## src/rtl/strip_id.sv

```systemverilog
// Receive-side tag checker: validates TID/TUSER against the AM header and
// beat count, strips both tags and forwards plain AXIS with optional truncation.
module strip_id #(
  parameter int TDATA_WIDTH = 64,
  parameter int TDEST_WIDTH = 16,
  parameter int TID_WIDTH   = 16,
  parameter int TUSER_WIDTH = 16,
  parameter int TRUNCATE    = 0,
  parameter int TKEEP_WIDTH = TDATA_WIDTH / 8
) (
  input  logic                   ap_clk,
  input  logic                   ap_rst,
  input  logic [TDATA_WIDTH-1:0] in_TDATA,
  input  logic                   in_TVALID,
  output logic                   in_TREADY,
  input  logic [TDEST_WIDTH-1:0] in_TDEST,
  input  logic                   in_TLAST,
  input  logic [TKEEP_WIDTH-1:0] in_TKEEP,
  input  logic [TID_WIDTH-1:0]   in_TID,
  input  logic [TUSER_WIDTH-1:0] in_TUSER,
  output logic [TDATA_WIDTH-1:0] out_TDATA,
  output logic                   out_TVALID,
  input  logic                   out_TREADY,
  output logic [TDEST_WIDTH-1:0] out_TDEST,
  output logic                   out_TLAST,
  output logic [TKEEP_WIDTH-1:0] out_TKEEP,
  output logic                   err_id,
  output logic                   err_len,
  output logic [31:0]            pkt_count,
  output logic [15:0]            err_count
);

  typedef enum logic [1:0] {
    HEAD = 2'd0,
    BODY = 2'd1,
    DROP = 2'd2
  } state_t;

  state_t state;
  state_t state_n;

  logic [TUSER_WIDTH-1:0] beat;
  logic [TUSER_WIDTH-1:0] len;
  logic [TUSER_WIDTH-1:0] beat_n;
  logic [TUSER_WIDTH-1:0] len_cur;
  logic                   accept;
  logic                   fwd;
  logic                   trunc_hit;
  logic                   id_bad;
  logic                   len_bad;
  logic [16:0]            err_sum;

  always_ff @(posedge ap_clk) begin
    if (ap_rst) state <= HEAD;
    else        state <= state_n;
  end

  always_comb begin
    state_n = state;
    unique case (state)
      HEAD: begin
        if (accept) begin
          if (in_TLAST)       state_n = HEAD;
          else if (trunc_hit) state_n = DROP;
          else                state_n = BODY;
        end
      end
      BODY: begin
        if (accept) begin
          if (in_TLAST)       state_n = HEAD;
          else if (trunc_hit) state_n = DROP;
        end
      end
      DROP: begin
        if (accept && in_TLAST) state_n = HEAD;
      end
      default: state_n = HEAD;
    endcase
  end

  // Header beat restarts the count; body beats saturate instead of wrapping.
  always_comb begin
    in_TREADY = (state == DROP) | ~out_TVALID | out_TREADY;
    accept    = in_TVALID & in_TREADY;
    fwd       = accept & (state != DROP);
    if (state == HEAD) begin
      beat_n  = TUSER_WIDTH'(1);
      len_cur = in_TUSER;
    end else begin
      beat_n  = (&beat) ? beat : beat + TUSER_WIDTH'(1);
      len_cur = len;
    end
    trunc_hit = (TRUNCATE != 0) & ~in_TLAST & (beat_n == len_cur);
    id_bad    = accept & (state == HEAD) &
                (in_TID != in_TDATA[24 +: TID_WIDTH]);
    len_bad   = fwd & (in_TLAST ? (beat_n != len_cur) : trunc_hit);
    err_sum   = {1'b0, err_count} + 17'(err_id) + 17'(err_len);
  end

  always_ff @(posedge ap_clk) begin
    if (ap_rst) begin
      out_TVALID <= 1'b0;
      out_TDATA  <= '0;
      out_TDEST  <= '0;
      out_TLAST  <= 1'b0;
      out_TKEEP  <= '0;
    end else if (fwd) begin
      out_TVALID <= 1'b1;
      out_TDATA  <= in_TDATA;
      out_TDEST  <= in_TDEST;
      out_TLAST  <= in_TLAST | trunc_hit;
      out_TKEEP  <= in_TKEEP;
    end else if (out_TREADY) begin
      out_TVALID <= 1'b0;
    end
  end

  always_ff @(posedge ap_clk) begin
    if (ap_rst) begin
      beat <= '0;
      len  <= '0;
    end else if (fwd) begin
      beat <= beat_n;
      len  <= len_cur;
    end
  end

  always_ff @(posedge ap_clk) begin
    if (ap_rst) begin
      err_id    <= 1'b0;
      err_len   <= 1'b0;
      pkt_count <= '0;
      err_count <= '0;
    end else begin
      err_id    <= id_bad;
      err_len   <= len_bad;
      if (accept && in_TLAST) pkt_count <= pkt_count + 32'd1;
      err_count <= err_sum[16] ? 16'hFFFF : err_sum[15:0];
    end
  end

endmodule

```

## config.mk

```make
export PLATFORM = ihp-sg13g2
export DESIGN_NAME = strip_id
export DESIGN_NICKNAME = d
export VERILOG_FILES = /design/src/rtl/strip_id.sv
export SDC_FILE = /design/constraint.sdc
export NUM_CORES = 1
export LEC_CHECK = 0
export BUFFER_PORTS_ARGS = -buffer_cell sg13g2_buf_2
export CORE_MARGIN = 25
export CORE_UTILIZATION = 54
export CTS_BUF_LIST = sg13g2_buf_2 sg13g2_buf_4 sg13g2_buf_8
export DETAILED_ROUTE_END_ITERATION = 10
export PLACE_DENSITY = 0.83
export SETUP_SLACK_MARGIN = 0.02
export SLEW_MARGIN = 25
export SYNTH_ARGS = -nofsm -noshare
export SYNTH_HDL_FRONTEND = slang
export SYNTH_SLANG_ARGS = --single-unit
```

## constraint.sdc

```tcl
create_clock -name ap_clk -period 2.7 [get_ports ap_clk]
set_input_delay 0.135 -clock ap_clk [delete_from_list [all_inputs] [get_ports ap_clk]]
set_output_delay 0.135 -clock ap_clk [all_outputs]
set_load 0.02 [all_outputs]
```

# Yosys cells after proc, flatten, opt, wreduce, memory -nomap -nowiden
# Index checks and enable logic that the tools add are counted.
[op_classes] addsub=4 mul=0 div_mod_pow=0 magnitude_cmp=0 n_eq_ne=9 shift=0 n_mux=13 bitwise=8 reduce_logical=5
[op_table] operator="$mux 16" n=4
[op_table] operator="$add 32x1->32 const B" n=1
[op_table] operator="$ne 16x16->1" n=2
[op_table] operator="$add 16x1->17" n=1
[op_table] operator="$add 17x1->17" n=1
[op_table] operator="$add 16x1->16 const B" n=1
[op_table] operator="$reduce_and 16->1" n=1
[op_table] operator="$mux 2" n=4
[op_table] operator="$ne 2x2->1 const B" n=4
[op_table] operator="$pmux 2 s3" n=1
[op_table] operator="$and 1x1->1" n=5
[op_table] operator="$mux 1" n=4
[op_table] operator="$reduce_and 4->1" n=1
[op_table] operator="$eq 2x1->1 const B" n=1
[op_table] operator="$eq 2x2->1 const B" n=1
[op_table] operator="$logic_not 2->1" n=1
[op_table] operator="$ne 2x1->1 const B" n=1
[op_table] operator="$or 1x1->1" n=2
[op_table] operator="$reduce_bool 2->1" n=1
[op_table] operator="$logic_and 1x1->1" n=1
[op_table] operator="$not 1->1" n=1
[word_totals] reg_bits=174 latchBits=0 mem_bits_rw=0 romBits=0 in_bits=125 out_inout_bits=141 wordCells=51 n_memories=0

# Longest topological paths before layout
# Gate-level depths: netlist of run 1.
[depth] depth_word=7 depth_mapped=12 ltp_nobuf=8

# Least setup slack after synthesis of run 1
# OpenSTA, ideal clock, no wires.
[synth_timing] kind="flip-flop to flip-flop" startpoint="register err_count[0]" endpoint="register err_count[10]" setup_time_ns=0.127 arrival_time_ns=1.840 required_ns=2.573 slack_ns=0.733 path_stages_with_launch=13 path_buffers=4 synth_period_minus_slack_ns=1.967 cell_sequence="dfrbpq_1 > a21o_2 > and4_1 > buf_2 > nand4_1 > nor3_2 > and4_1 > buf_8 > and4_1 > buf_8 > nand3_1 > buf_4 > a21oi_2"
[synth_between] elab_chain_len=3
[synth_rtl] item="start, declared" line="30" text="output logic [15:0] err_count"
[synth_rtl] item="start signal, assigned" line="138" text="err_count <= err_sum[16] ? 16'hFFFF : err_sum[15:0];"
[synth_rtl] item="$add 16x1->17" line="97" text="err_sum = {1'b0, err_count} + 17'(err_id) + 17'(err_len);"
[synth_rtl] item="$add 17x1->17" line="97"
[synth_rtl] item="$mux 16" line="138"
# Every way passes these cells.
# A chain may end at the register's enable or synchronous reset.

# Final worst setup path of run 1
[layout_timing] startpoint="register err_id" endpoint="register err_count[2]"
[layout_between] elab_chain_len=3
[layout_rtl] item="start, declared" line="27" text="output logic err_id,"
[layout_rtl] item="start signal, assigned" line="135" text="err_id <= id_bad;"
[layout_rtl] item="$add 16x1->17" line="97"
[layout_rtl] item="$add 17x1->17" line="97"
[layout_rtl] item="$mux 16" line="138"
# Every way passes these cells.

==> impl_results.md, run 1 <==
- Num CTS Buffers: 49
- Most frequent cell after synthesis: nand2_1
- CP required: 2880 ps
- CP Capture Type: flip-flop
- Max-fanout violation count: 1
- Initial Util: 0.554
- 1st-iter DRT viols: 621
- Crit path top cell by count: and4_1
- Worst flop-to-flop path startpoint: err_id
- Die Wd: 220 um
- Largest cells by area after synthesis: dfrbpq_1 (54%), nand2_1 (11%), a21oi_1 (8.4%), xnor2_1 (4.1%), buf_1 (3.3%)
- Outcome: complete, but fails checks
- Setup TNS: 0 ps
- Critical path's largest stage delay: 260 ps
- Critical path origin: err_id
- Final hold vios: 0
- Max Root-Sink Buffers: 3
- Critical path class: reg -> reg
- Slowest-stage cell, CP: nand4_1
- GPL Wtd Cong: 0.608
- Worst-path maximum fanout: 8
- Vias: 8849
- Area grow syn2layout: 40.6%
- Clock sink total: 173
- Avg Inst Size Synth: 16.4 sq um
- Vias in the first global route: 8765
- Cell taking the most area after synthesis: dfrbpq_1
- Post-CTS Setup Inserts: 0
- Seq/Total Area, Yosys: 0.545
- Register area: 0.00848 sq mm
- GRT Total Usage: 0.121
- Core ar.: 0.0281 sq mm
- Final worst slack: 397 ps
- Critical Path AT: 2480 ps
- Main combinational cell family by area after synthesis: simple AND/OR/NAND/NOR gates
- Main synth FF type: dfrbpq_1
- RSZ-0062 raised after global routing: no
- Setup Viol. Count Final: 0
- Max-Cap Viols: 0
- Violated checks: max-fanout violations
- # hold bufs at CTS: 82
- Root buffer cell: buf_8
- XOR/XNOR Fraction of Synth Area: 0.0681
- Die area: 0.0483 sq mm
- DP HPWL: 29.9 mm
- Total power: 6.31 mW
- Via/cell ratio: 5.75
- Slew HR: 0.816
- Flops & latches, synth: 173
- TAP cells: 0
- Largest net degree at the start of global routing: 17
- Area occupied by multi-input gates: 0.00641 sq mm
- Routed Antenna Nets: 0
- Synth top cells by count: nand2_1 (235), dfrbpq_1 (173), a21oi_1 (144), buf_1 (70), nor2_1 (51)
- Pre-CTS WS: 485 ps
- Placed cell areas: 0.0192 sq mm
- Clk slew on worst S/H paths: 30 ps
- Final net count: 1652
- Post-synthesis simple-gate area fraction: 0.228
- Pwr Density: 288 mW/mm^2
- 1st-pass router iterations: 5
- Compound-Gate Fraction of Synth Area: 0.109
- Post-synthesis mux area share: 0.00583
- Drt total wl: 44.2 mm
- Num ports: 266
- Clock Skew: 13.1 ps
- Diodes inserted: 0
- Synth top area share: 0.545
- VDD IR max: 5450 uV
- CTS tree: built
- Clock latency on the worst-skew pair: 320 ps
- GR Overflow Total: 0
- Hold Path Origin: in_TUSER[3]
- Row count: 44
- CP Cell Sequence: a21o_2 > and4_1 > nand4_1 > nor3_2 > and4_1 > and4_1 > nand3_1 > buf_1 > a21oi_2
- Cells after Synth: 946
- Distinct cells, synth: 33
- Port Buffers: 265
- Final Max Tran Viols: 0
- Final instance area: 0.0219 sq mm
- Layout cell share with drive strength beyond 1: 0.213
- Pleak: 558 nW
- WL/cell: 28.7 um
- H-tree levels: 5
- Post_cts resized: 0
- Fmax: 434 MHz
- Layout fillers: 1124
- Syn. warnings: 1
- Mapped Area: 0.0156 sq mm
- CP startpoint kind: flip-flop
- Drt drc: 0
- First-pass GRT wire length: 65.6 mm
- Fin crit share: 0.853
- Min Tclk post-route: 2300 ps
- Die Y: 220 um
- Worst Tran Pin Value: 462 ps
- Hold crit path type: in -> reg
- Initial antenna violation count: 0
==> worst max-delay path, delay by kind of cell (launching register included) <==
| kind | cells | cell delay [ps] |
|---|---|---|
| flip-flops | 1 | 210 |
| AND/OR/NAND/NOR | 6 | 1430 |
| buffers and inverters | 1 | 260 |
| AO/OA/AOI/OAI | 2 | 250 |
==> kinds of logic after synthesis <==
family	count (synthesis)
and+or+nand+nor	429
AOI/OAI and AO/OA	178
muxes	5
buffers and inverters	87
xor gates and xnor gates	73
other	1
DFF	173
==> flip-flops by register name, indices dropped and copies added, names as in the netlist, 8 cells and up <==
signal	count
out_TDATA	64
pkt_count	32
beat	16
err_count	16
len	16
out_TDEST	16
out_TKEEP	8
==> through the flow <==
step / hold slack, ps / utilization / std cells
3_3_place_gp: 284 / 0.682 / 1385
6_report: 17.9 / 0.779 / 1538
4_1_cts: 0.00797 / 0.773 / 1529
2_1_floorplan: 238 / - / 1118
5_1_grt: 3.85 / 0.779 / 1538
3_5_place_dp: 288 / 0.682 / 1385
==> report_power, final <==
group / switching [mW] / internal [mW] / total [mW]
Clock: 0.788 / 1.34 / 2.13
Sequential: 0.0439 / 3.59 / 3.63
Combinational: 0.312 / 0.236 / 0.547
Total: 1.14 / 5.16 / 6.31
==> cell usage in the layout, fill, tap and decap left out, types with 10 or more instances in the layout <==
master	count
nand2_1	235
a21oi_1	144
inv_1	25
o21ai_1	14
nand3_1	30
and2_1	16
a21oi_2	10
nor3_1	20
buf_1	76
and4_1	11
buf_2	266
dlygate4sd3_1	91
nand4_1	22
nor2_1	51
dfrbpq_1	173
buf_8	49
xnor2_1	44
xor2_1	29
tiehi	173
==> path summary, 6_finish.rpt <==
| path | end | slack, ps | depth (start not counted) |
|---|---|---|---|
| setup / recovery | err_count[2] | 400 | 9 |
| hold / removal | len[3] | 20 | 3 |
| setup reg to reg | err_count[2] | 400 | 9 |
| hold reg to reg | out_TDATA[46] | 300 | 2 |
==> final cells by class <==
| cell class | instances | area share |
|---|---|---|
| timing repair buffer | 433 | 0.203 |
| clock inverter | 13 | 0.00323 |
| multi-input combinational | 685 | 0.293 |
| clock buffer | 49 | 0.0528 |
| sequential | 173 | 0.387 |
| tie | 173 | 0.0574 |
| inverter | 12 | 0.00299 |
==> per-layer routing <==
metal / global-route usage / wire (um)
Metal5: 0 / 43
Metal4: 0.00721 / 2820
Metal3: 0.175 / 18100
Metal2: 0.317 / 23200
Note: power is estimated with default switching activity, not from simulation.
==> run 2: changes to the inputs <==
- CORE_UTILIZATION: 54 -> 58
- PLACE_DENSITY: 0.83 -> 0.89
- clock period: 2.7 -> 2.8 ns (I/O delays scaled with it)
==> run 2 against run 1 <==
  * Sequential power is 4% lower
  * Clock power fell by 3%
  * Hold slack is essentially flat
  * First-iteration DRC count grew 10%
  * Largest power group unchanged
  * Flip-flop and latch count unchanged
  * Critical path depth stayed put
  * Sequential share of layout area up 0.93 points
  * The flow still finishes with violations (max-fanout violations)
  * Wire length rose by 0.13%
==> impl_results.md, run 2 (synthesized netlist as in run 1, its figures left out) <==
- Post-CTS Setup Inserts: 0 (unchanged)
- R2r worst-path depth: 9 (unchanged)
- Worst flop-to-flop path startpoint: err_id (unchanged)
- Pwr Density: 284 mW/mm^2 (was 288 mW/mm^2)
- Flop2flop setup slack: 500 ps (was 400 ps)
- Die Y: 214 um (was 220 um)
- Crit path top cell by count: and4_1 (unchanged)
- Area grow syn2layout: 37.3% (was 40.6%)
- WL/cell: 29.4 um (was 28.7 um)
- # hold bufs at CTS: 55 (was 82)
- 1st-pass router iterations: 4 (was 5)
- Routed Antenna Nets: 0 (unchanged)
- Final Max Tran Viols: 0 (unchanged)
- Clock Skew: 5.64 ps (was 13.1 ps)
- Root buffer cell: buf_8 (unchanged)
- Critical Path AT: 2480 ps (about the same)
- Placed cell areas: 0.0191 sq mm (was 0.0192 sq mm)
- Min Tclk post-route: 2300 ps (about the same)
- Delay-heaviest family, CP: simple AND/OR/NAND/NOR gates (unchanged)
- Hold Path Origin: in_TUSER[11] (was in_TUSER[3])
- H-tree levels: 5 (unchanged)
- Worst hold path depth: 3 (unchanged)
- CP startpoint kind: flip-flop (unchanged)
- Utilization after layout: 0.825 (was 0.779)
- Max-fanout violation count: 1 (unchanged)
- GPL Wtd Cong: 0.600 (was 0.608)
- Commonest non-fill, non-tap cell in the layout: buf_2 (unchanged)
- Critical path class: reg -> reg (unchanged)
- Max reg flops: 64 (unchanged)
- Top flop regs: out_TDATA (64), pkt_count (32) (unchanged)
- Violated checks: max-fanout violations (unchanged)
- Worst-path maximum fanout: 7 (was 8)
- Initial antenna violation count: 0 (unchanged)
- CTS tree: built (unchanged)
- CP Cell Sequence: a21o_2 > and4_1 > nand4_1 > nor3_2 > and4_1 > and4_1 > nand3_1 > buf_1 > a21oi_1 (was a21o_2 > and4_1 > nand4_1 > nor3_2 > and4_1 > and4_1 > nand3_1 > buf_1 > a21oi_2)
- Die area: 0.0457 sq mm (was 0.0483 sq mm)
- Worst Tran Pin Value: 438 ps (was 462 ps)
- Highest-count cells in the layout ignoring fill and taps: buf_2 (265), nand2_1 (235), dfrbpq_1 (173), tiehi (173), a21oi_1 (144) (was buf_2 (266), nand2_1 (235), dfrbpq_1 (173), tiehi (173), a21oi_1 (144))
- Num ports: 266 (unchanged)
- Pleak: 448 nW (was 558 nW)
- Core ar.: 0.0259 sq mm (was 0.0281 sq mm)
- Vias in the first global route: 8557 (was 8765)
- Max Root-Sink Buffers: 3 (unchanged)
- Clock latency on the worst-skew pair: 310 ps (was 320 ps)
- Diodes inserted: 0 (unchanged)
- Fin crit share: 0.823 (was 0.853)
- DP HPWL: 29.3 mm (was 29.9 mm)
- Via/cell ratio: 5.89 (was 5.75)
- Drt total wl: 44.2 mm (about the same)
- GRT Total Usage: 0.123 (was 0.121)
- Final hold vios: 0 (unchanged)
- Final net count: 1619 (was 1652)
- Row count: 42 (was 44)
- Vias: 8859 (was 8849)
- Setup TNS: 0 ps (unchanged)
- Initial Util: 0.600 (was 0.554)
- Die Wd: 214 um (was 220 um)
- Layout cell share with drive strength beyond 1: 0.217 (was 0.213)
- Critical path origin: err_id (unchanged)
- Biggest register: out_TDATA (unchanged)
- Port Buffers: 265 (unchanged)
- Final instance area: 0.0214 sq mm (was 0.0219 sq mm)
- Bufs and invs on worst path: 1 (unchanged)
- Slowest-stage cell, CP: nand3_1 (was nand4_1)
- GR Overflow Total: 0 (unchanged)
- Critical path's largest stage delay: 280 ps (was 260 ps)
- Post_cts resized: 0 (unchanged)
- Max-Cap Viols: 0 (unchanged)
- Hold crit path type: in -> reg (unchanged)
- Clock sink total: 173 (unchanged)
- Largest net degree at the start of global routing: 17 (unchanged)
- VDD IR max: 7520 uV (was 5450 uV)
- RSZ-0062 raised after global routing: no (unchanged)
- Fmax: 434 MHz (about the same)
- Num CTS Buffers: 49 (unchanged)
- CP Capture Type: flip-flop (unchanged)
- Drt drc: 0 (unchanged)
- CP required: 2970 ps (was 2880 ps)
- Clk slew on worst S/H paths: 30 ps (about the same)
- 1st-iter DRT viols: 685 (was 621)
- First-pass GRT wire length: 63.5 mm (was 65.6 mm)
- Slew HR: 0.825 (was 0.816)
- Worst r2r dst: err_count[0] (was err_count[2])
- Setup Viol. Count Final: 0 (unchanged)
- WHS Endpoint: len[11] (was len[3])
- TAP cells: 0 (unchanged)
- Outcome: complete, but fails checks (unchanged)
==> run 2: cell types whose count changed in the layout (fill, tap and decap cells not counted) <==
cell           before  now
buf_1              76   74
buf_2             266  265
dlygate4sd3_1      91   61
==> run 2: area by class of cell <==
cell class / instances / area, sq um
flip-flops and latches: 173 / 8480
clock inverters: 13 / 70.8
multi-input cells: 685 / 6410
inverters: 12 / 65.3
fillers: 942 / 4540
repair buffers: 400 / 3940
tie cells: 173 / 1260
clock buffers: 49 / 1160
==> run 2: worst max path at each step <==
stage,end,cells past startpoint
2_1_floorplan,err_count[10],12
3_3_place_gp,err_count[0],9
3_5_place_dp,err_count[0],9
4_1_cts,err_count[0],9
5_1_grt,err_count[0],9
6_report,err_count[0],9
==> run 2: worst reg2reg max path: cells and delay by family (launching register included) <==
family          cells  stage delay, ps
simple gates        6            1450
compound gates      2             250
buf+inv             1             250
flops               1             220
==> run 2: routing by layer <==
layer | up-vias | wire (um) | global-route usage
Metal1 | 4230 | - | -
Metal2 | 4122 | 23400 | 0.327
Metal3 | 501 | 17000 | 0.170
Metal4 | 6 | 3820 | 0.0119
Metal5 | - | 38 | 0
==> run 2: metrics by stage <==
stage | std cells | hold WS (ps) | power [mW] | setup slack (ps)
final | 1505 | 17.7 | 6.07 | 495
after global routing | 1505 | 0.316 | 6.22 | 356
after CTS | 1499 | 0.267 | 6.00 | 535
after detailed placement | 1382 | 291 | 3.93 | 555
after global placement | 1382 | 285 | 3.92 | 677
after floorplan | 1118 | 243 | 3.74 | 833
==> run 2: report_power, final <==
| part | total, mW | switching (mW) | internal [mW] |
|---|---|---|---|
| logic | 0.498 | 0.295 | 0.204 |
| clock network | 2.07 | 0.773 | 1.30 |
| registers | 3.50 | 0.0441 | 3.46 |
==> run 3: changes to the inputs <==
- CORE_UTILIZATION: 58 -> 49
- PLACE_DENSITY: 0.89 -> 0.8
- clock period: 2.8 -> 2 ns (I/O delays scaled with it)
==> run 3 against run 2 <==
  * The run still ends with max-fanout violations unresolved
  * Final cell count rose by 4.4%
  * Global-route usage fell by 0.97 points
  * Hold slack improved by 61 ps
  * Largest power group unchanged
==> impl_results.md, run 3 (synthesized netlist as in run 1, its figures left out) <==
- Outcome: complete, but fails checks (unchanged)
- Violated checks: max-fanout violations (unchanged)
- Final instance area: 0.0223 sq mm (was 0.0214 sq mm)
- 1st-pass router iterations: 5 (was 4)
- Metal4 Usage GRT: 0.0113 (was 0.0119)
- Worst Tran Pin Value: 349 ps (was 438 ps)
- Diodes inserted: 0 (unchanged)
- Highest-count cells in the layout ignoring fill and taps: buf_2 (269), nand2_1 (235), dfrbpq_1 (173), tiehi (173), a21oi_1 (144) (was buf_2 (265), nand2_1 (235), dfrbpq_1 (173), tiehi (173), a21oi_1 (144))
- Max reg flops: 64 (unchanged)
- Max-Cap Viols: 0 (unchanged)
- H-tree levels: 5 (unchanged)
- Area grow syn2layout: 43.1% (was 37.3%)
- Slew HR: 0.861 (was 0.825)
- Final Max Tran Viols: 0 (unchanged)
- Layout cell share with drive strength beyond 1: 0.210 (was 0.217)
- CTS tree: built (unchanged)
- Row count: 46 (was 42)
- R2r worst-path depth: 9 (unchanged)
- Crit path top cell by count: and4_1 (unchanged)
- Core ar.: 0.0309 sq mm (was 0.0259 sq mm)
- Initial antenna violation count: 0 (unchanged)
- Min Tclk post-route: 1850 ps (was 2300 ps)
- Setup TNS: 0 ps (unchanged)
- CP Cell Sequence: a21o_2 > and4_1 > nand4_1 > nor3_2 > and4_1 > and4_1 > nand3_1 > buf_1 > a21oi_1 (unchanged)
- GRT Total Usage: 0.113 (was 0.123)
- Hold crit path type: in -> reg (unchanged)
- Critical path's largest stage delay: 250 ps (was 280 ps)
- Routed Antenna Nets: 0 (unchanged)
- Bufs and invs on worst path: 1 (unchanged)
- Critical path class: reg -> reg (unchanged)
- Setup Viol. Count Final: 0 (unchanged)
- Hold Path Origin: in_TLAST (was in_TUSER[11])
- GRT Metal2 Usage: 0.298 (was 0.327)
- Largest net degree at the start of global routing: 17 (unchanged)
- Worst-path maximum fanout: 5 (was 7)
- Delay-heaviest family, CP: simple AND/OR/NAND/NOR gates (unchanged)
- Fmax: 540 MHz (was 434 MHz)
- Worst r2r dst: err_count[11] (was err_count[0])
- Die Wd: 228 um (was 214 um)
- GPL Wtd Cong: 0.605 (was 0.600)
- Commonest non-fill, non-tap cell in the layout: buf_2 (unchanged)
- Max Root-Sink Buffers: 3 (unchanged)
- Initial Util: 0.504 (was 0.600)
- Pwr Density: 383 mW/mm^2 (was 284 mW/mm^2)
- CP required: 2180 ps (was 2970 ps)
- Drt total wl: 44.4 mm (was 44.2 mm)
- Max-fanout violation count: 1 (unchanged)
- Num ports: 266 (unchanged)
- GR Overflow Total: 0 (unchanged)
- WL/cell: 28.3 um (was 29.4 um)
- Flop2flop setup slack: 150 ps (was 500 ps)
- Drt drc: 0 (unchanged)
- Utilization after layout: 0.721 (was 0.825)
- Root buffer cell: buf_8 (unchanged)
- Clock Skew: 17.0 ps (was 5.64 ps)
- Final net count: 1685 (was 1619)
- First-pass GRT wire length: 66.5 mm (was 63.5 mm)
- Port Buffers: 265 (unchanged)
- Metal3 Use GR: 0.159 (was 0.170)
- RSZ-0062 raised after global routing: no (unchanged)
- Critical Path AT: 2030 ps (was 2480 ps)
- DP HPWL: 30.4 mm (was 29.3 mm)
- TAP cells: 0 (unchanged)
- Total power: 8.53 mW (was 6.07 mW)
- Via/cell ratio: 5.65 (was 5.89)
- Final hold vios: 0 (unchanged)
- WHS Endpoint: pkt_count[1] (was len[11])
- Num CTS Buffers: 49 (unchanged)
- Fin crit share: 0.926 (was 0.823)
- Biggest register: out_TDATA (unchanged)
- Clk slew on worst S/H paths: 30 ps (about the same)
- Clock sink total: 173 (unchanged)
- Worst hold path depth: 4 (was 3)
- Top flop regs: out_TDATA (64), pkt_count (32) (unchanged)
- Vias in the first global route: 8983 (was 8557)
- Pleak: 705 nW (was 448 nW)
- GRT busiest layer: Metal2 (unchanged)
- VDD IR max: 6990 uV (was 7520 uV)
- CP Capture Type: flip-flop (unchanged)
- Placed cell areas: 0.0193 sq mm (was 0.0191 sq mm)
- Die area: 0.0521 sq mm (was 0.0457 sq mm)
- Vias: 8884 (was 8859)
- Slowest-stage cell, CP: and4_1 (was nand3_1)
- 1st-iter DRT viols: 566 (was 685)
- Clock latency on the worst-skew pair: 310 ps (about the same)
- Die Y: 228 um (was 214 um)
- Worst flop-to-flop path startpoint: err_count[0] (was err_id)
- CP startpoint kind: flip-flop (unchanged)
[run 3: changes by cell type in the layout (fill, tap and decap cells not counted)]
cell	change
dlygate4sd3_1	+45
buf_1	+17
buf_2	+4
[run 3: per-stage QoR]
stage / instances / hold WS (ps) / setup WS, ps
floorplan: 1118 / 203 / 33.0
global placement: 1397 / 271 / 182
detailed placement: 1397 / 273 / 136
CTS: 1565 / 50.3 / 92.3
global route: 1571 / 78.0 / 20.4
finish: 1571 / 78.5 / 148
[run 3: routing by layer]
| layer | vias up | wire length [um] |
|---|---|---|
| Metal5 | - | 21 |
| Metal4 | 4 | 2920 |
| Metal3 | 379 | 17400 |
| Metal2 | 4135 | 24100 |
| Metal1 | 4366 | - |
[run 3: worst reg2reg max path, stage delays in order, from the launching register on]
cell      delay (ps)
dfrbpq_1         220
a21o_2           140
and4_1           210
nand4_1          180
nor3_2           130
and4_1           250
and4_1           220
nand3_1          120
buf_1            160
a21oi_1           90
[run 3: how the worst max path moves through the flow]
stage                      start             to  cells after the start
floorplan           err_count[0]  err_count[10]                     12
global placement          err_id   err_count[0]                      9
detailed placement  err_count[0]   err_count[0]                      9
CTS                       err_id   err_count[0]                      9
global route        pkt_count[0]  pkt_count[25]                      9
finish              err_count[0]  err_count[11]                      9
[run 3: area by class of cell]
cell class,count,area (sq um)
fill,1353,8620
sequential,173,8480
tie,173,1260
inverter,12,65.3
clock inverter,13,70.8
clock buffer,49,1160
timing repair buffer,466,4830
multi-input combinational,685,6410
[run 3: where the power goes]
group | internal [mW] | total [mW] | switching (mW)
combinational | 0.335 | 0.754 | 0.419
clock | 1.81 | 2.87 | 1.06
sequential | 4.84 | 4.90 | 0.0605
[run 3: repair_timing]
action / CTS / global route
resized for setup: 0 / 1
setup endpoints to repair: 0 / 13
hold buffers: 106 / 0
setup buffers: 0 / 6
endpoints found under the hold margin: 106 / 0
